The PDK used here is ASAP7 with modified .lib files: the timing, capacitance and power values were changed, while the .lef, .gds and wire RC files are unchanged. All results below are for the modified .lib, and differ from what the original PDK gives.

File: src/rtl/data_cache_arbiter.sv
// Round-robin arbiter sharing the single-port data cache BRAM among NUM_REQ requesters (0 = controller).
// Latency: grant is combinational; cache drive is registered (+1); read data returns 1+READ_LATENCY cycles after the grant.
// Backpressure: a requester waits with valid held until its ready bit asserts; one access is issued per cycle, with no bubbles.
//
// Ports: clk_in/rst_n_in (async active-low); req_valid_in/req_write_in/req_addr_in/req_wdata_in per requester (packed);
//        req_ready_out one-hot grant; rsp_valid_out one-hot read valid with shared rsp_data_out;
//        cache_en_out/cache_we_out/cache_addr_out/cache_din_out drive the BRAM, cache_dout_in returns its data;
//        busy_out flags an issued access or an outstanding read.
// Optional macro DATA_CACHE_ARB_CTRL_PRIORITY_EN: requester 0 gets fixed top priority; the others rotate among themselves.
module data_cache_arbiter #(
    parameter int NUM_REQ      = 4,
    parameter int ADDR_WIDTH   = 12,
    parameter int DATA_WIDTH   = 16,
    parameter int READ_LATENCY = 2
) (
    input  logic                             clk_in,
    input  logic                             rst_n_in,
    input  logic [NUM_REQ-1:0]               req_valid_in,
    input  logic [NUM_REQ-1:0]               req_write_in,
    input  logic [NUM_REQ*ADDR_WIDTH-1:0]    req_addr_in,
    input  logic [NUM_REQ*DATA_WIDTH-1:0]    req_wdata_in,
    output logic [NUM_REQ-1:0]               req_ready_out,
    output logic [NUM_REQ-1:0]               rsp_valid_out,
    output logic [DATA_WIDTH-1:0]            rsp_data_out,
    output logic                             cache_en_out,
    output logic                             cache_we_out,
    output logic [ADDR_WIDTH-1:0]            cache_addr_out,
    output logic [DATA_WIDTH-1:0]            cache_din_out,
    input  logic [DATA_WIDTH-1:0]            cache_dout_in,
    output logic                             busy_out
);

    localparam int PTR_W     = (NUM_REQ > 1) ? $clog2(NUM_REQ) : 1;
    localparam int TAG_DEPTH = 1 + READ_LATENCY;

    logic [PTR_W-1:0]      r_rr_ptr;
    logic                  r_en;
    logic                  r_we;
    logic [ADDR_WIDTH-1:0] r_addr;
    logic [DATA_WIDTH-1:0] r_din;
    logic [TAG_DEPTH-1:0]  r_tag_vld;
    logic [PTR_W-1:0]      r_tag_id [TAG_DEPTH];

    logic [NUM_REQ-1:0]    w_grant;
    logic [PTR_W-1:0]      w_grant_idx;
    logic [PTR_W-1:0]      w_cand;
    logic                  w_found;
    logic                  w_xfer;
    logic                  w_sel_write;
    logic [ADDR_WIDTH-1:0] w_sel_addr;
    logic [DATA_WIDTH-1:0] w_sel_wdata;
    logic [NUM_REQ-1:0]    w_rsp_vld;

    // Arbitration: scan candidates starting one past the last winner, wrapping.
    always_comb begin
        w_grant     = '0;
        w_grant_idx = '0;
        w_cand      = '0;
        w_found     = 1'b0;
`ifdef DATA_CACHE_ARB_CTRL_PRIORITY_EN
        // Controller pre-empts everyone; the pointer only ever holds 1..NUM_REQ-1.
        if (req_valid_in[0]) begin
            w_grant[0] = 1'b1;
            w_found    = 1'b1;
        end
        for (int k = 1; k < NUM_REQ; k++) begin
            w_cand = PTR_W'(((int'(r_rr_ptr) - 1 + k) % (NUM_REQ - 1)) + 1);
            if (!w_found && req_valid_in[w_cand]) begin
                w_grant[w_cand] = 1'b1;
                w_grant_idx     = w_cand;
                w_found         = 1'b1;
            end
        end
`else
        for (int k = 1; k <= NUM_REQ; k++) begin
            w_cand = PTR_W'((int'(r_rr_ptr) + k) % NUM_REQ);
            if (!w_found && req_valid_in[w_cand]) begin
                w_grant[w_cand] = 1'b1;
                w_grant_idx     = w_cand;
                w_found         = 1'b1;
            end
        end
`endif
    end

    // Ready is masked during reset so every output reads 0 while rst_n_in is low.
    assign req_ready_out = w_grant & {NUM_REQ{rst_n_in}};
    assign w_xfer        = |req_ready_out;

    // Steer the winner's command onto the cache drive.
    always_comb begin
        w_sel_write = 1'b0;
        w_sel_addr  = '0;
        w_sel_wdata = '0;
        for (int i = 0; i < NUM_REQ; i++) begin
            if (w_grant[i]) begin
                w_sel_write = req_write_in[i];
                w_sel_addr  = req_addr_in[i*ADDR_WIDTH +: ADDR_WIDTH];
                w_sel_wdata = req_wdata_in[i*DATA_WIDTH +: DATA_WIDTH];
            end
        end
    end

    always_ff @(posedge clk_in or negedge rst_n_in) begin
        if (!rst_n_in) begin
            r_rr_ptr  <= PTR_W'(NUM_REQ - 1);
            r_en      <= 1'b0;
            r_we      <= 1'b0;
            r_addr    <= '0;
            r_din     <= '0;
            r_tag_vld <= '0;
            for (int i = 0; i < TAG_DEPTH; i++) begin
                r_tag_id[i] <= '0;
            end
        end else begin
            r_en <= w_xfer;
            r_we <= w_xfer & w_sel_write;
            // Address and data hold between accesses to avoid needless toggling.
            if (w_xfer) begin
                r_addr <= w_sel_addr;
                r_din  <= w_sel_wdata;
`ifdef DATA_CACHE_ARB_CTRL_PRIORITY_EN
                if (w_grant_idx != '0) begin
                    r_rr_ptr <= w_grant_idx;
                end
`else
                r_rr_ptr <= w_grant_idx;
`endif
            end
            // Tag pipeline spans the issue register plus the BRAM read latency.
            r_tag_vld   <= {r_tag_vld[TAG_DEPTH-2:0], w_xfer & ~w_sel_write};
            r_tag_id[0] <= w_grant_idx;
            for (int i = TAG_DEPTH - 1; i > 0; i--) begin
                r_tag_id[i] <= r_tag_id[i-1];
            end
        end
    end

    always_comb begin
        w_rsp_vld = '0;
        if (r_tag_vld[TAG_DEPTH-1]) begin
            w_rsp_vld[r_tag_id[TAG_DEPTH-1]] = 1'b1;
        end
    end

    assign rsp_valid_out  = w_rsp_vld;
    // BRAM data passes straight through; zeroed when no response so reset leaves outputs at 0.
    assign rsp_data_out   = r_tag_vld[TAG_DEPTH-1] ? cache_dout_in : '0;
    assign cache_en_out   = r_en;
    assign cache_we_out   = r_we;
    assign cache_addr_out = r_addr;
    assign cache_din_out  = r_din;
    assign busy_out       = (|r_tag_vld) | r_en;

endmodule

File: config.mk
export PLATFORM = asap7
export DESIGN_NAME = data_cache_arbiter
export DESIGN_NICKNAME = d
export VERILOG_FILES = /design/src/rtl/data_cache_arbiter.sv
export SDC_FILE = /design/constraint.sdc
export NUM_CORES = 1
export LEC_CHECK = 0
export BC_NLDM_LIB_FILES = /design/modified/asap7sc7p5t_AO_RVT_FF_nldm_211120.lib /design/modified/asap7sc7p5t_INVBUF_RVT_FF_nldm_220122.lib /design/modified/asap7sc7p5t_OA_RVT_FF_nldm_211120.lib /design/modified/asap7sc7p5t_SIMPLE_RVT_FF_nldm_211120.lib /design/modified/asap7sc7p5t_SEQ_RVT_FF_nldm_220123.lib
export BUFFER_PORTS_ARGS = -buffer_cell BUFx2_ASAP7_75t_R
export CELL_PAD_IN_SITES_DETAIL_PLACEMENT = 0
export CELL_PAD_IN_SITES_GLOBAL_PLACEMENT = 2
export CORE_AREA = 0.8 0.8 13.2 13.4
export CORNER = BC
export CTS_BUF_LIST = BUFx16f_ASAP7_75t_R
export CTS_CLUSTER_DIAMETER = 40
export CTS_CLUSTER_SIZE = 14
export DETAILED_ROUTE_END_ITERATION = 7
export DIE_AREA = 0 0 14 14.2
export PLACE_DENSITY = 0.93
export SLEW_MARGIN = 0
export SYNTH_ARGS = -nofsm -noshare
export SYNTH_HDL_FRONTEND = slang
export SYNTH_SLANG_ARGS = --single-unit
File: constraint.sdc
# times in ps, capacitances in fF
create_clock -name clk_in -period 330 [get_ports clk_in]
set_input_delay 33 -clock clk_in [delete_from_list [all_inputs] [get_ports clk_in]]
set_output_delay 33 -clock clk_in [all_outputs]
set_load 2 [all_outputs]
File: asap7_excerpts/config.mk
# Excerpt of asap7/config.mk
# A value set with ?= is a default, which the design's own settings replace.
export DONT_USE_CELLS          = *x1p*_ASAP7* *xp*_ASAP7*
export DONT_USE_CELLS          += SDF* ICG*
export PLACE_DENSITY ?= 0.60
export MIN_ROUTING_LAYER       ?= M2
export MIN_CLK_ROUTING_LAYER   ?= M4
export MAX_ROUTING_LAYER       ?= M7
File: asap7_excerpts/tech.lef
# Excerpt of asap7/lef/asap7_tech_1x_201209.lef
LAYER M1
  TYPE ROUTING ;
  DIRECTION VERTICAL ;
  PITCH 0.036 ;
  WIDTH 0.018 ;
END M1
LAYER M2
  TYPE ROUTING ;
  DIRECTION HORIZONTAL ;
  WIDTH 0.018 ;
  PITCH 0.045 0.036 ;
END M2
LAYER M3
  TYPE ROUTING ;
  DIRECTION VERTICAL ;
  PITCH 0.036 ;
  WIDTH 0.018 ;
END M3
LAYER M4
  TYPE ROUTING ;
  DIRECTION HORIZONTAL ;
  PITCH 0.048 ;
  WIDTH 0.024 ;
END M4
LAYER M5
  TYPE ROUTING ;
  DIRECTION VERTICAL ;
  PITCH 0.048 ;
  WIDTH 0.024 ;
END M5
LAYER M6
  TYPE ROUTING ;
  DIRECTION HORIZONTAL ;
  PITCH 0.064 ;
  WIDTH 0.032 ;
END M6
LAYER M7
  TYPE ROUTING ;
  DIRECTION VERTICAL ;
  PITCH 0.064 ;
  WIDTH 0.032 ;
  TYPE ROUTING ;
  DIRECTION VERTICAL ;
END M7
# Excerpt of asap7/lef/asap7sc7p5t_28_R_1x_220121a.lef
SITE asap7sc7p5t
  CLASS CORE ;
  SIZE 0.054 BY 0.270 ;
END asap7sc7p5t
File: asap7_excerpts/setRC.tcl
# Excerpt of asap7/setRC.tcl
# Resistance in kohm and capacitance in fF, per um of wire. Final timing uses extracted values instead.
set_layer_rc -layer M2 -resistance 4.62311E-02 -capacitance 1.84542E-01
set_layer_rc -layer M3 -resistance 3.63251E-02 -capacitance 1.53955E-01
set_layer_rc -layer M4 -resistance 2.03083E-02 -capacitance 1.89434E-01
set_layer_rc -layer M5 -resistance 1.93005E-02 -capacitance 1.71593E-01
set_layer_rc -layer M6 -resistance 1.18619E-02 -capacitance 1.76146E-01
set_layer_rc -layer M7 -resistance 1.25311E-02 -capacitance 1.47030E-01
set_wire_rc -signal -resistance 3.23151E-02 -capacitance 1.73323E-01
set_wire_rc -clock -resistance 5.13971E-02 -capacitance 1.44549E-01
File: asap7_excerpts/modified/cells.lib
/* modified .lib: these are not the original PDK's values */
/* Excerpt of the modified library that the flow read. It holds, for a selection of cell families,
   the type with the most total area after synthesis of the first run. Some cells of the worst setup
   path after layout of the first run are included. Delay tables are given for some arcs of that
   path, cut to the rows and columns near its slews and loads. Of an arc's conditions, only those
   that set its delay on the path are kept. Further tables are examples, with their first few index
   points only. Units and nominal conditions, the same in each file, are given once. Other cells,
   attributes and tables are omitted. */
/* /design/modified/asap7sc7p5t_AO_RVT_FF_nldm_211120.lib (modified) */
library (asap7sc7p5t_AO_RVT_FF_nldm_211120) {
  delay_model : table_lookup;
  capacitive_load_unit (1,ff);
  leakage_power_unit : "1pW";
  time_unit : "1ps";
  voltage_unit : "1V";
  nom_voltage : 0.77;
  lu_table_template (delay_template_7x7_x1) {
    variable_1 : input_net_transition;
    variable_2 : total_output_net_capacitance;
  }
  power_lut_template (power_template_7x7_x1) {
    variable_1 : input_transition_time;
    variable_2 : total_output_net_capacitance;
  }
  cell (AO222x2_ASAP7_75t_R) {
    area : 0.17496;
    leakage_power () {
      value : 192.301;
    }
    pin (Y) {
      direction : output;
      function : "(A1 * A2) + (B1 * B2) + (C1 * C2)";
      max_capacitance : 92.16;
      internal_power () {
        related_pin : "C2";
        when : "(!A1 * !A2 * !B1 * !B2 * C1)";
        rise_power (power_template_7x7_x1) {
          index_1 ("5, 10");
          index_2 ("1.44, 2.88, 5.76");
          values ( \
            "0.158726, 0.164578, 0.172037", \
            "0.155376, 0.161124, 0.168839" \
          );
        }
      }
    }
    pin (A1) {
      direction : input;
      capacitance : 0.66709;
    }
    pin (A2) {
      direction : input;
      capacitance : 0.629884;
    }
    pin (B1) {
      direction : input;
      capacitance : 0.662909;
    }
    pin (B2) {
      direction : input;
      capacitance : 0.612319;
    }
    pin (C1) {
      direction : input;
      capacitance : 0.711076;
    }
    pin (C2) {
      direction : input;
      capacitance : 0.664195;
    }
  }
  cell (AO22x2_ASAP7_75t_R) {
    area : 0.1458;
    pin (Y) {
      direction : output;
      function : "(A1 * A2) + (B1 * B2)";
      max_capacitance : 92.16;
      timing () {
        related_pin : "A2";
        timing_sense : positive_unate;
        timing_type : combinational;
        when : "(A1 * !B1 * B2)";
        cell_fall (delay_template_7x7_x1) {
          index_1 ("10, 20, 40, 80");
          index_2 ("1.44, 2.88");
          values ( \
            "33.0304, 37.2173", \
            "36.8073, 40.9791", \
            "42.9664, 47.2764", \
            "52.1349, 56.7334" \
          );
        }
      }
    }
    pin (A1) {
      direction : input;
      capacitance : 0.624247;
    }
    pin (A2) {
      direction : input;
      capacitance : 0.678463;
    }
    pin (B1) {
      direction : input;
      capacitance : 0.664225;
    }
    pin (B2) {
      direction : input;
      capacitance : 0.707155;
    }
  }
  cell (AO32x2_ASAP7_75t_R) {
    area : 0.13122;
    pin (Y) {
      direction : output;
      function : "(A1 * A2 * A3) + (B1 * B2)";
      max_capacitance : 92.16;
      timing () {
        related_pin : "B1";
        timing_sense : positive_unate;
        timing_type : combinational;
        when : "(A1 * A2 * !A3 * B2)";
        cell_fall (delay_template_7x7_x1) {
          index_1 ("5, 10, 20, 40");
          index_2 ("1.44, 2.88");
          values ( \
            "42.6132, 47.4158", \
            "44.8317, 49.6311", \
            "49.6927, 54.4759", \
            "60.1183, 64.903" \
          );
        }
      }
    }
    pin (A1) {
      direction : input;
      capacitance : 0.612495;
    }
    pin (A2) {
      direction : input;
      capacitance : 0.511803;
    }
    pin (A3) {
      direction : input;
      capacitance : 0.563764;
    }
    pin (B1) {
      direction : input;
      capacitance : 0.531221;
    }
    pin (B2) {
      direction : input;
      capacitance : 0.483558;
    }
  }
}
/* /design/modified/asap7sc7p5t_INVBUF_RVT_FF_nldm_220122.lib (modified) */
library (asap7sc7p5t_INVBUF_RVT_FF_nldm_211120) {
  lu_table_template (delay_template_7x7_x1) {
    variable_1 : input_net_transition;
    variable_2 : total_output_net_capacitance;
  }
  cell (BUFx2_ASAP7_75t_R) {
    area : 0.0729;
    leakage_power () {
      value : 154.822;
    }
    pin (Y) {
      direction : output;
      function : "A";
      max_capacitance : 92.16;
      timing () {
        related_pin : "A";
        timing_sense : positive_unate;
        timing_type : combinational;
        cell_fall (delay_template_7x7_x1) {
          index_1 ("5, 10");
          index_2 ("1.44, 2.88");
          values ( \
            "13.5291, 15.7616", \
            "15.1833, 17.4176" \
          );
        }
      }
    }
    pin (A) {
      direction : input;
      capacitance : 0.750155;
    }
  }
  cell (INVx1_ASAP7_75t_R) {
    area : 0.04374;
    leakage_power () {
      value : 45.3365;
    }
    pin (Y) {
      direction : output;
      function : "!A";
      max_capacitance : 46.08;
    }
    pin (A) {
      direction : input;
      capacitance : 0.635856;
    }
  }
  cell (INVx4_ASAP7_75t_R) {
    area : 0.08748;
    pin (Y) {
      direction : output;
      function : "!A";
      max_capacitance : 184.32;
      timing () {
        related_pin : "A";
        timing_sense : negative_unate;
        timing_type : combinational;
        cell_fall (delay_template_7x7_x1) {
          index_1 ("40, 80");
          index_2 ("2.88, 5.76, 11.52");
          values ( \
            "14.0959, 20.1028, 29.2445", \
            "17.4396, 25.3667, 37.4651" \
          );
        }
      }
    }
    pin (A) {
      direction : input;
      capacitance : 2.41177;
    }
  }
}
/* /design/modified/asap7sc7p5t_OA_RVT_FF_nldm_211120.lib (modified) */
library (asap7sc7p5t_OA_RVT_FF_nldm_211120) {
  lu_table_template (delay_template_7x7_x1) {
    variable_1 : input_net_transition;
    variable_2 : total_output_net_capacitance;
  }
  cell (OA22x2_ASAP7_75t_R) {
    area : 0.1458;
    leakage_power () {
      value : 174.848;
    }
    pin (Y) {
      direction : output;
      function : "(A1 * B1) + (A1 * B2) + (A2 * B1) + (A2 * B2)";
      max_capacitance : 92.16;
      timing () {
        related_pin : "A1";
        timing_sense : positive_unate;
        timing_type : combinational;
        cell_rise (delay_template_7x7_x1) {
          index_1 ("5, 10");
          index_2 ("1.44, 2.88");
          values ( \
            "25.6569, 29.5285", \
            "27.6967, 31.6115" \
          );
        }
      }
    }
    pin (A1) {
      direction : input;
      capacitance : 0.586381;
    }
    pin (A2) {
      direction : input;
      capacitance : 0.623607;
    }
    pin (B1) {
      direction : input;
      capacitance : 0.540675;
    }
    pin (B2) {
      direction : input;
      capacitance : 0.593478;
    }
  }
}
/* /design/modified/asap7sc7p5t_SIMPLE_RVT_FF_nldm_211120.lib (modified) */
library (asap7sc7p5t_SIMPLE_RVT_FF_nldm_250407) {
  lu_table_template (delay_template_7x7) {
    variable_1 : input_net_transition;
    variable_2 : total_output_net_capacitance;
  }
  power_lut_template (power_template_7x7) {
    variable_1 : input_transition_time;
    variable_2 : total_output_net_capacitance;
  }
  cell (AND2x2_ASAP7_75t_R) {
    area : 0.08748;
    cell_leakage_power : 193.746;
    leakage_power () {
      value : 193.746;
    }
    pin (Y) {
      direction : output;
      function : "(A * B)";
      max_capacitance : 92.16;
      internal_power () {
        related_pin : "B";
        rise_power (power_template_7x7) {
          index_1 ("5, 10");
          index_2 ("1.44, 2.88");
          values ( \
            "0.375358, 0.387893", \
            "0.369682, 0.380639" \
          );
        }
      }
    }
    pin (A) {
      direction : input;
      capacitance : 0.678632;
    }
    pin (B) {
      direction : input;
      capacitance : 0.692413;
    }
  }
  cell (AND2x4_ASAP7_75t_R) {
    area : 0.1458;
    pin (Y) {
      direction : output;
      function : "(A * B)";
      max_capacitance : 184.32;
      timing () {
        related_pin : "A";
        timing_sense : positive_unate;
        timing_type : combinational;
        cell_fall (delay_template_7x7) {
          index_1 ("20, 40");
          index_2 ("2.88, 5.76");
          values ( \
            "35.4636, 39.5664", \
            "44.8686, 49.1593" \
          );
        }
      }
    }
    pin (A) {
      direction : input;
      capacitance : 1.35395;
    }
    pin (B) {
      direction : input;
      capacitance : 1.30476;
    }
  }
  cell (NAND2x1_ASAP7_75t_R) {
    area : 0.08748;
    cell_leakage_power : 79.5949;
    leakage_power () {
      value : 79.5949;
    }
    pin (Y) {
      direction : output;
      function : "(!A) + (!B)";
      max_capacitance : 46.08;
      timing () {
        related_pin : "A";
        timing_sense : negative_unate;
        timing_type : combinational;
        cell_rise (delay_template_7x7) {
          index_1 ("5, 10, 20");
          index_2 ("0.72, 1.44");
          values ( \
            "9.15083, 11.5135", \
            "11.0849, 13.4617", \
            "14.5073, 17.3353" \
          );
        }
      }
    }
    pin (A) {
      direction : input;
      capacitance : 1.14372;
    }
    pin (B) {
      direction : input;
      capacitance : 1.14538;
    }
  }
  cell (NOR2x1_ASAP7_75t_R) {
    area : 0.08748;
    cell_leakage_power : 76.6077;
    leakage_power () {
      value : 76.6077;
    }
    pin (Y) {
      direction : output;
      function : "(!A * !B)";
      max_capacitance : 46.08;
      timing () {
        related_pin : "A";
        timing_sense : negative_unate;
        timing_type : combinational;
        cell_rise (delay_template_7x7) {
          index_1 ("5, 10, 20");
          index_2 ("0.72, 1.44");
          values ( \
            "10.0907, 12.9001", \
            "11.9032, 14.8023", \
            "14.2383, 17.6948" \
          );
        }
      }
    }
    pin (A) {
      direction : input;
      capacitance : 1.1657;
    }
    pin (B) {
      direction : input;
      capacitance : 1.18148;
    }
  }
  cell (OR4x1_ASAP7_75t_R) {
    area : 0.10206;
    cell_leakage_power : 131.8;
    leakage_power () {
      value : 131.8;
    }
    pin (Y) {
      direction : output;
      function : "(A) + (B) + (C) + (D)";
      max_capacitance : 46.08;
      timing () {
        related_pin : "A";
        timing_sense : positive_unate;
        timing_type : combinational;
        cell_rise (delay_template_7x7) {
          index_1 ("5, 10");
          index_2 ("0.72, 1.44");
          values ( \
            "12.385, 14.9422", \
            "14.1546, 16.7148" \
          );
        }
      }
    }
    pin (A) {
      direction : input;
      capacitance : 0.637222;
    }
    pin (B) {
      direction : input;
      capacitance : 0.595236;
    }
    pin (C) {
      direction : input;
      capacitance : 0.593964;
    }
    pin (D) {
      direction : input;
      capacitance : 0.61153;
    }
  }
  cell (TIEHIx1_ASAP7_75t_R) {
    area : 0.04374;
    cell_leakage_power : 1.85942;
    leakage_power () {
      value : 1.85942;
    }
    pin (H) {
      direction : output;
      function : "1";
    }
  }
}
/* /design/modified/asap7sc7p5t_SEQ_RVT_FF_nldm_220123.lib (modified) */
library (asap7sc7p5t_SEQ_RVT_FF_nldm_220123) {
  lu_table_template (delay_template_7x7) {
    variable_1 : input_net_transition;
    variable_2 : total_output_net_capacitance;
  }
  power_lut_template (passive_power_template_7x1) {
    variable_1 : input_transition_time;
  }
  cell (DFFASRHQNx1_ASAP7_75t_R) {
    area : 0.37908;
    leakage_power () {
      value : 337.488;
    }
    pin (QN) {
      direction : output;
      function : "IQN";
      max_capacitance : 46.08;
      timing () {
        related_pin : "CLK";
        timing_sense : non_unate;
        timing_type : rising_edge;
        cell_rise (delay_template_7x7) {
          index_1 ("5, 10");
          index_2 ("2.88, 5.76");
          values ( \
            "58.8079, 71.0989", \
            "60.7484, 73.0369" \
          );
        }
      }
    }
    pin (CLK) {
      direction : input;
      capacitance : 0.533341;
      internal_power () {
        when : "(!D * !RESETN * !SETN * !QN)";
        rise_power (passive_power_template_7x1) {
          index_1 ("5, 10");
          values ( \
            "0.230805, 0.227465" \
          );
        }
      }
    }
    pin (D) {
      direction : input;
      capacitance : 0.660835;
    }
    pin (RESETN) {
      direction : input;
      capacitance : 0.851084;
    }
    pin (SETN) {
      direction : input;
      capacitance : 1.23433;
    }
    ff (IQN,IQNN) {
      clear : "!SETN";
      clocked_on : "CLK";
      next_state : "!D";
      preset : "!RESETN";
    }
  }
}
(results with the modified .lib)
Cells and area after synthesis of the first run, for the excerpt's cell types
{ "synth_cells_by_type": {"columns": ["lib_cell", "n", "total_area_um2"], "rows": [
  ["DFFASRHQNx1", 41, 15.542],
  ["AO222x2", 28, 4.899],
  ["AND2x2", 49, 4.287],
  ["OA22x2", 28, 4.082],
  ["INVx1", 43, 1.881],
  ["BUFx2", 19, 1.385],
  ["INVx4", 2, 0.175],
  ["NOR2x1", 2, 0.175],
  ["AO22x2", 1, 0.146],
  ["AO32x2", 1, 0.131],
  ["OR4x1", 1, 0.102],
  ["NAND2x1", 1, 0.087],
  ["TIEHIx1", 1, 0.044],
  ["types not in the excerpt (14)", 61, 6.007],
  ["all cells", 278, 38.943]
]} }

Cell delays on the worst setup path of the routed design of the first run
With extracted wires. A load is pins plus wire; the timer also models wire resistance, so a delay can differ from the table's value at that load.
{ "layout_launch": {"path_kind": "flip-flop to output port", "launch_clock_arrival_ps": 34.0} }
{ "layout_path_arcs": {"columns": ["lib_cell", "arc", "edges", "input_wire_delay_ps", "in_slew_ps", "fanout", "output_load_fF", "cell_delay_ps"], "rows": [
  ["DFFASRHQNx1", "CLK->QN", "rise->rise", 0.0, 9.3, 4, 5.39, 71.0],
  ["INVx4", "A->Y", "rise->fall", 0.4, 54.4, 6, 4.84, 19.7],
  ["AO22x2", "A2->Y", "fall->fall", 0.4, 27.4, 1, 0.62, 36.7],
  ["AO32x2", "B1->Y", "fall->fall", 0.0, 10.9, 2, 2.78, 49.7],
  ["BUFx6f", "A->Y", "fall->fall", 0.2, 23.3, 20, 18.38, 22.8],
  ["AND2x4", "A->Y", "fall->fall", 2.7, 23.1, 1, 0.81, 34.0],
  ["BUFx2", "A->Y", "fall->fall", 0.1, 9.9, 1, 2.24, 16.3]
]} }
{ "layout_capture": {"t_arrival_ps": 288.1, "t_required_ps": 297.0, "setup_slack_ps": 8.9} }

(results with the modified .lib)
==> flow_summary.yaml, run 1 <==
floorplanning:
  die_w_um: 14
  initial_core_util_pct: 25.4
  fp.dieArea_um2: 199
  coreArea_um2: 154
  rows: 46
  dieHeight_um: 14.2
  ios: 193
finish:
  drive_above_1_share_pct: 65.6
  multi_input_area_um2: 19.3
  stdcell_count: 606
  nets: 651
  diodes: 0
  seqCellArea_um2: 15.5
  fill_cells: 779
  area_growth_syn_to_layout_pct: 52.1
worst_setup_path:
  path_cells: "INVx4 > AO22x2 > AO32x2 > BUFx6f > AND2x4 > BUFx2"
  r2r_cells: 6
  path_class: "reg -> out"
  cp_slowest_cell: "DFFASRHQNx1"
  crit_path_end_kind: "output pin"
  critical-path-top-delay-family: "compound AO/OA/AOI/OAI gates"
  crit_buf_inv: 3
  worst_ep_arrival_time_ps: 288
  crit_start: "r_rr_ptr[1]"
  r2r_setup_slack_ps: 30
  worstReg2RegEnd: "cache_din_out[1]"
  crit_path_start_kind: "register"
  cp_max_fo: 20
  crit_required_ps: 297
  slowest_delay_ps: 71
  r2r-start: "r_rr_ptr[1]"
cts:
  clock-root-buffer: "BUFx16f"
  cts_max_level: 2
  cts-buffers-inserted: 5
  cts_tree: "done"
  worst_skew_pair.late_latency_ps: 34
  clk_pin_slew_ps: 10
  clockBufferDepth: 2
  cts.sinks: 41
synth:
  synth_warnings: 1
  synth.cell_area_um2: 38.9
  yosys.area.top_type_share_pct: 39.9
  ys_types: 27
  ys_ff_latch: 41
  ys_async_sr_fraction_pct: 100
  syn_inst: 278
  synth_area_leader_cell: "DFFASRHQNx1"
  synth_flop_cell: "DFFASRHQNx1"
  ys_top_cells_by_area: "DFFASRHQNx1 40%, AO222x2 13%, AND2x2 11%"
  synth_seq_area_share_pct: 39.9
  avgSynthCellArea_um2: 0.140
timing:
  relSlewSlack_pct: 52.5
  min_period_over_period_pct: 97.3
  setup_viol: 0
  hold_viol_final: 0
  finalCriticalPeriod_ps: 321
  drv_slew: 0
  tightestPinTransition_ps: 152
  holdWs_ps: 12.0
  tns_ps: 0
  fmax_ghz: 3.11
  skew_ps: 2.21
global_route:
  grt_max_degree: 32
  grt-ovfl-total: 0
  grt_usage_pct: 7.40
  grt_pass1_wl_mm: 1.87
  grt_pass1_vias: 3879
placement:
  port_buffers: 192
  placed_cells: 594
  place_congestion: 0.560
  place.detailed.hpwl_um: 967
run:
  drv_cap: 0
detailed_routing:
  vias: 3792
  drt_wl_total_mm: 1.22
  viasPerCell: 6.26
  drt-initial-drc-count: 83
  wl_per_cell_um: 2.01
  dr.pass1.iters: 3
  drc: 0
  drtAntennaViolNets: 0
power_and_ir_drop:
  switching_share_pct: 39.9
  clkPwrFrac_pct: 29.7
  power_density_nw_per_um2: 11700
  p_switching_w: 0.000276
  p_leak_nw: 51.2
  irDropWorstVdd_uv: 3310
  combPwrFrac_pct: 45.9
  p_int_w: 0.000415
  power_w: 0.000691
  p_seq_share_pct: 24.4
outcome:
  status: "finished clean"
worst_hold_path:
  hp-class: "in -> async"
-- state kept, by name (all words and copies together), names as in the netlist --
signal,cells
cache_we_out,1
cache_addr_out,12
cache_din_out,16
r_tag_vld,3
r_rr_ptr,2
cache_en_out,1
r_tag_id,6
-- Yosys cell counts (4+ instances only) --
| cell | count |
|---|---|
| BUFx2 | 19 |
| AO21x1 | 34 |
| AO222x2 | 28 |
| DFFASRHQNx1 | 41 |
| AND3x1 | 4 |
| OA21x2 | 6 |
| BUFx6f | 4 |
| INVx1 | 43 |
| OA22x2 | 28 |
| AND2x2 | 49 |
-- per-stage QoR --
step	worst slack, ps	util [%]	area, µm²
final	8.94	38.6	59.2
after global routing	-0.691	38.6	59.2
after CTS	3.53	38.4	58.9
after detailed placement	14.7	37.0	56.8
after global placement	19.7	37.0	56.8
after floorplan	36.0	-	40.7
-- final cells by class --
cell class | count | area share, %
inverter | 47 | 3.67
timing repair buffer | 211 | 26.8
clock inverter | 3 | 0.419
tie | 41 | 3.03
multi-input combinational | 166 | 32.6
tap | 92 | 4.53
clock buffer | 5 | 2.71
sequential | 41 | 26.2
-- worst max-delay path by stage --
stage                                     to  slack [ps]  depth (start not counted)
final                       req_ready_out[1]           9                          6
after global routing        req_ready_out[3]        -0.7                          6
after CTS                   req_ready_out[0]           4                          6
after detailed placement        cache_we_out          15                          6
after global placement          cache_we_out          20                          6
after floorplan           cache_addr_out[10]          36                          6
-- cells by family (layout without fill, tap and decap cells) --
kind of cell,after synthesis,count (layout),share of synthesized area (%)
compound gates,106,106,35.6
simple gates,60,60,13.7
other cells,1,41,0.112
flops,41,41,39.9
buf+inv,70,266,10.6
-- cells in the final DEF (no fill, tap or decap), types with 2 or more instances in the layout --
cell type / instances
OA22x2: 28
INVx4: 4
DFFASRHQNx1: 41
OA21x2: 6
AO222x2: 28
AO21x1: 34
BUFx6f: 3
INVx1: 43
AND3x1: 4
INVx2: 2
BUFx2: 193
AND2x4: 2
AND2x2: 47
TIEHIx1: 41
BUFx16f: 5
NOR2x1: 2
AO221x1: 2
AO22x1: 2
BUFx3: 14
-- metal layers --
layer / share of wire (%) / global-route usage [%] / vias up / wire [µm]
M5: 8.9 / 3.53 / 0 / 109
M3: 47 / 15.4 / 288 / 573
M2: 34 / 14.5 / 1951 / 410
M4: 10 / 2.74 / 122 / 124
M6: 0 / 0 / 0 / 0
M7: 0 / 0 / - / 0
M1: - / - / 1431 / -
-- power groups by stage --
stage / Sequential, W / Combinational, W / Clock (W)
4_1_cts: 0.000169 / 0.000315 / 0.000208
3_5_place_dp: 0.000173 / 0.000310 / 0
5_1_grt: 0.000171 / 0.000334 / 0.000214
6_report: 0.000169 / 0.000317 / 0.000205
2_1_floorplan: 0.000170 / 0.000209 / 0
3_3_place_gp: 0.000172 / 0.000306 / 0
-- repair_timing --
action,in CTS,in global routing
hold buffers,1,0
endpoints found under the setup margin,2,3
endpoints found under the hold margin,6,0
pin swaps,0,3
resized for setup,1,8
setup buffers,2,1
No activity file was read; power rests on OpenSTA's default activity.
==> inputs of run 2 (changes only) <==
Settings changed: CELL_PAD_IN_SITES_GLOBAL_PLACEMENT 2 to 1, CORE_AREA 0.8 0.8 13.2 13.4 to 0.8 0.8 11.8 12, CTS_BUF_LIST BUFx16f_ASAP7_75t_R to BUFx4_ASAP7_75t_R BUFx8_ASAP7_75t_R BUFx16f_ASAP7_75t_R, DIE_AREA 0 0 14 14.2 to 0 0 12.6 12.8.
(results with the modified .lib)
==> run 2 against run 1 <==
Net effect: combinational power up 2%; die area decreased by 19%; worst hold slack gained 0.37 ps; sequential cell count stayed put; cell count shrank 1.2%; fmax is 0.75% lower; count of clock-buffer cells in the layout rose by 1; highest routed layer unchanged; cell area fell by 1.6%; routed wire length shrank 3.6%; total power shrank 13%; critical path depth is the same; critical endpoint unchanged; via count increased by 2.6%; largest cell class unchanged.
==> flow_summary.yaml, run 2 (synthesis gave the netlist of run 1 again) <==
power_and_ir_drop:
  irDropWorstVdd_uv: 3640
  p_leak_nw: 49.7
  power_density_nw_per_um2: 10300
  power_w: 0.000603
global_route:
  grt_pass1_vias: 3923
  grt_max_degree: 29
  grt-ovfl-total: 0
  grt_usage_pct: 8.60
  grt_pass1_wl_mm: 1.81
floorplanning:
  initial_core_util_pct: 32.1
  rows: 41
  fp.dieArea_um2: 161
  die_w_um: 12.6
  dieHeight_um: 12.8
  ios: 193
  coreArea_um2: 121
timing:
  tns_ps: 0
  hold_viol_final: 0
  relSlewSlack_pct: 53.6
  skew_ps: 3.17
  rsz0062_at_grt: "true"
  finalCriticalPeriod_ps: 323
  tightestPinTransition_ps: 148
  fin_ws_ps: 6.52
  setup_viol: 0
  min_period_over_period_pct: 98.0
  fmax_ghz: 3.09
  drv_slew: 0
worst_setup_path:
  crit_path_end_kind: "output pin"
  crit_path_start_kind: "register"
  crit_required_ps: 297
  r2r_setup_slack_ps: 26
  worst_ep_arrival_time_ps: 290
  path_class: "reg -> out"
  cp_max_fo: 14
  r2r_cells: 7
placement:
  port_buffers: 192
  placed_cell_area_um2: 56.5
  dp_slack_ps: 34.0
  place_congestion: 0.574
  place.detailed.hpwl_um: 910
cts:
  cts_max_level: 2
  worst_skew_pair.late_latency_ps: 45
  clk_pin_slew_ps: 21
  clockBufferDepth: 2
  cts.sinks: 41
  clock-root-buffer: "BUFx4"
  cts_tree: "done"
  cts-buffers-inserted: 5
run:
  drv_cap: 0
detailed_routing:
  drt_wl_total_mm: 1.17
  vias: 3891
  drtAntennaViolNets: 0
  viasPerCell: 6.50
  dr.pass1.iters: 6
  drt-initial-drc-count: 60
  drc: 0
  wl_per_cell_um: 1.96
finish:
  fill_cells: 644
  drive_above_1_share_pct: 66.0
  layout_common_cells: "194 x BUFx2, 48 x AND2x2, 43 x INVx1"
  layout_commonest_cell: "BUFx2"
  area_growth_syn_to_layout_pct: 49.7
  nets: 654
  stdcell_area_um2: 58.3
  diodes: 0
  largest_reg_flops: 16
outcome:
  status: "finished clean"
worst_hold_path:
  hp-class: "in -> async"
-- run 2: final timing paths --
kind	start	endpoint
worst min-delay path	rst_n_in	cache_addr_out[0]
worst min register to register	r_tag_id[4]	r_tag_id[2]
min in group clk_in	req_write_in[0]	r_tag_vld[0]
worst max register to register	r_rr_ptr[1]	cache_din_out[3]
worst max-delay path	r_rr_ptr[1]	req_ready_out[1]
max in group asynchronous	rst_n_in	cache_din_out[4]
-- run 2: per-stage QoR --
step                util, %  hold slack (ps)  cells
floorplan                 -            0.244    318
global placement       46.6             38.7    583
detailed placement     46.6             39.6    583
CTS                    47.5          0.00271    594
global route           48.0             12.2    599
finish                 48.0             12.3    599
-- run 2: what timing repair did --
| item | 4_1_cts | 5_1_grt |
|---|---|---|
| hold buffers | 1 | 1 |
| setup buffers | 2 | 4 |
| endpoints found under the hold margin | 11 | 1 |
| setup endpoints to repair | 3 | 3 |
| gates cloned | 0 | 0 |
| pin swaps | 1 | 2 |
| resized for setup | 2 | 3 |
-- run 2: area by class of cell --
cell class / count / area (µm²) / share of cell area [%]
timing repair buffer: 214 / 16.2 / 27.7
tap: 82 / 2.39 / 4.10
tie: 41 / 1.79 / 3.08
inverter: 47 / 2.17 / 3.73
clock inverter: 2 / 0.175 / 0.300
multi-input combinational: 166 / 19.4 / 33.3
sequential: 41 / 15.5 / 26.7
clock buffer: 6 / 0.685 / 1.18
-- run 2: power by group --
| part | total (W) | internal [W] | switching (W) |
|---|---|---|---|
| Clock | 0.000114 | 0.0000428 | 0.0000709 |
| Combinational | 0.000323 | 0.000152 | 0.000171 |
| Sequential | 0.000167 | 0.000151 | 0.0000159 |
-- run 2: per-layer routing --
layer	routed length [µm]	GRT usage [%]	part of all wire, %
M2	408	17.7	35
M3	529	17.0	45
M4	141	3.67	12
M5	94	3.94	8.0
M6	0	0	0
M7	0	0	0
-- run 2: critical path, stage by stage, from the launching register on --
cell and delay [ps]:
DFFASRHQNx1 70, INVx4 19, AO22x2 36, AO32x2 50, BUFx6f 21, AND2x4 29, BUFx2 17
==> inputs of run 3 (changes only) <==
Settings changed: ABC_AREA from default to 1, CORE_AREA 0.8 0.8 11.8 12 to 0.8 0.8 13.2 13.4, DIE_AREA 0 0 12.6 12.8 to 0 0 14 14.2, PLACE_DENSITY 0.93 to 0.95.
(results with the modified .lib)
==> run 3 against run 2 <==
Net effect: the run now ends with negative setup slack unresolved; critical path depth rose by 10; non-clock buffer count grew 52; utilization up 6.8 points; synthesized cell count rose by 71%; largest cell class unchanged.
==> flow_summary.yaml, run 3 <==
worst_setup_path:
  crit_path_start_kind: "register"
  cp_max_fo: 8
  worst_ep_arrival_time_ps: 356
  path_class: "reg -> out"
  r2r_cells: 17
  crit_required_ps: 297
  r2r_setup_slack_ps: -54
  crit_path_end_kind: "output pin"
outcome:
  violations: "negative setup slack"
  status: "finished, violations left"
placement:
  dp_slack_ps: -53.2
  place_congestion: 0.551
  place.detailed.hpwl_mm: 1.10
  port_buffers: 192
detailed_routing:
  drt_wl_total_mm: 1.37
  dr.pass1.iters: 3
  vias: 4699
  drc: 0
  drtAntennaViolNets: 0
  drt-initial-drc-count: 37
  wl_per_cell_um: 1.60
  viasPerCell: 5.50
synth:
  synth_seq_area_share_pct: 27.9
  yosys.area.top_type_share_pct: 31.8
  ys_types: 26
  ys_ff_latch: 41
  syn_inst: 475
  synthTopCellsByCount: "203 x NAND2x1, 52 x INVx1, 42 x NAND3x1"
  ys_top_cells_by_area: "NAND2x1 32%, DFFASRHQNx1 28%, NAND3x1 12%"
  avgSynthCellArea_um2: 0.117
  synth.cell_area_um2: 55.8
  synth_flop_cell: "DFFASRHQNx1"
  yosysMostFrequentCell: "NAND2x1"
  ys_async_sr_fraction_pct: 100
  synth_warnings: 1
  synth_area_leader_cell: "NAND2x1"
cts:
  cts_max_level: 2
  clk_pin_slew_ps: 21
  clock-root-buffer: "BUFx4"
  cts.sinks: 41
  cts_tree: "done"
  worst_skew_pair.late_latency_ps: 45
  cts-buffers-inserted: 5
  clockBufferDepth: 2
finish:
  drive_above_1_share_pct: 44.2
  largest_reg_flops: 16
  area_growth_syn_to_layout_pct: 51.1
  layout_commonest_cell: "BUFx2"
  layout_common_cells: "192 x BUFx2, 186 x NAND2x1, 47 x INVx1"
  diodes: 0
  nets: 900
timing:
  min_period_over_period_pct: 118
  setup_viol: 37
  hold_viol_final: 0
  finalCriticalPeriod_ps: 389
  fmax_ghz: 2.57
  rsz0062_at_grt: "true"
  tightestPinTransition_ps: 164
  relSlewSlack_pct: 48.8
  holdWs_ps: 12.7
  fin_ws_ps: -59.3
  drv_slew: 0
  skew_ps: 3.62
floorplanning:
  fp.dieArea_um2: 199
  dieHeight_um: 14.2
  die_w_um: 14
  initial_core_util_pct: 36.3
  rows: 46
  coreArea_um2: 154
  ios: 193
worst_hold_path:
  hp-class: "in -> async"
global_route:
  grt_pass1_vias: 4739
  grt_pass1_wl_mm: 2.18
  grt_max_degree: 28
  grt_usage_pct: 8.61
  grt-ovfl-total: 0
run:
  drv_cap: 0
## run 3: cell count changes after synthesis, sizes merged, moves of 2 or more
cell and delta:
AND2 -32, AO21 -33, AO22 -3, AO221 -2, AO222 -28, AOI21 +2, BUF +3, INV +8
NAND2 +206, NAND3 +42, NOR2 +34, OA21 -5, OA22 -28, OAI21 +34
## run 3: cell type report
class	count	area [µm²]
Fill cell	866	69.3
Multi-Input combinational cell	352	38.0
Timing Repair Buffer	266	22.6
Sequential cell	41	15.5
Tap cell	92	2.68
Inverter	55	2.67
Tie cell	41	1.79
Clock buffer	5	0.510
Clock inverter	3	0.510
## run 3: kinds of logic (layout without fill, tap and decap cells)
family          after synthesis  count (layout)  synth area share [%]
buf+inv                      81             329                  8.39
flops                        41              41                  27.9
other cells                   1              41                0.0784
simple gates                309             309                  54.6
xor+xnor                      1               1                 0.288
compound gates               42              42                  8.76
## run 3: final timing paths
kind	from	to
max in group asynchronous	rst_n_in	r_rr_ptr[1]
max	r_rr_ptr[0]	req_ready_out[3]
min reg2reg	r_tag_id[2]	r_tag_id[0]
max reg2reg	r_rr_ptr[0]	cache_addr_out[6]
min	rst_n_in	cache_din_out[10]
min in group clk_in	req_wdata_in[14]	cache_din_out[14]
## run 3: stage by stage
step | setup TNS [ps] | instances | instance area (µm²) | util, %
floorplan | -1389 | 515 | 59.5 | -
global placement | -1479 | 821 | 78.5 | 51.1
detailed placement | -1672 | 821 | 78.5 | 51.1
CTS | -1679 | 852 | 84.0 | 54.7
global route | -2395 | 855 | 84.3 | 54.9
finish | -1857 | 855 | 84.3 | 54.9
## run 3: routing by layer
metal	share of wire (%)	wire length [µm]	global-route usage (%)	vias up
M7	0	0	0	-
M4	9.6	132	2.58	111
M6	0	0	0	0
M3	48	655	17.8	280
M1	-	-	-	1958
M2	35	486	18.2	2350
M5	7.1	97	3.38	0
## run 3: repair_timing
action                                  in CTS  in global routing
pin swaps                                   43                 20
endpoints found under the setup margin      37                 37
resized for setup                           47                  4
cloned                                       4                  1
endpoints found under the hold margin       13                  1
hold buffers                                 1                  1
setup buffers                               19                  2
## run 3: critical path, stage by stage, from the launching register on
cell and delay [ps]:
DFFASRHQNx1 54, BUFx3 24, INVx8 19, NAND2x2 11, NAND2x2 18, NAND2x2 12, NAND2x2 19, NOR2x2 16
BUFx6f 22, BUFx6f 17, NAND3x2 10, NAND3x1 14, BUFx3 19, BUFx6f 13, NAND2x2 10, INVx2 10
BUFx3 15
Power of run 3 is not shown: default switching activity piles up to over one toggle a cycle in this logic, so the estimate is an artifact.
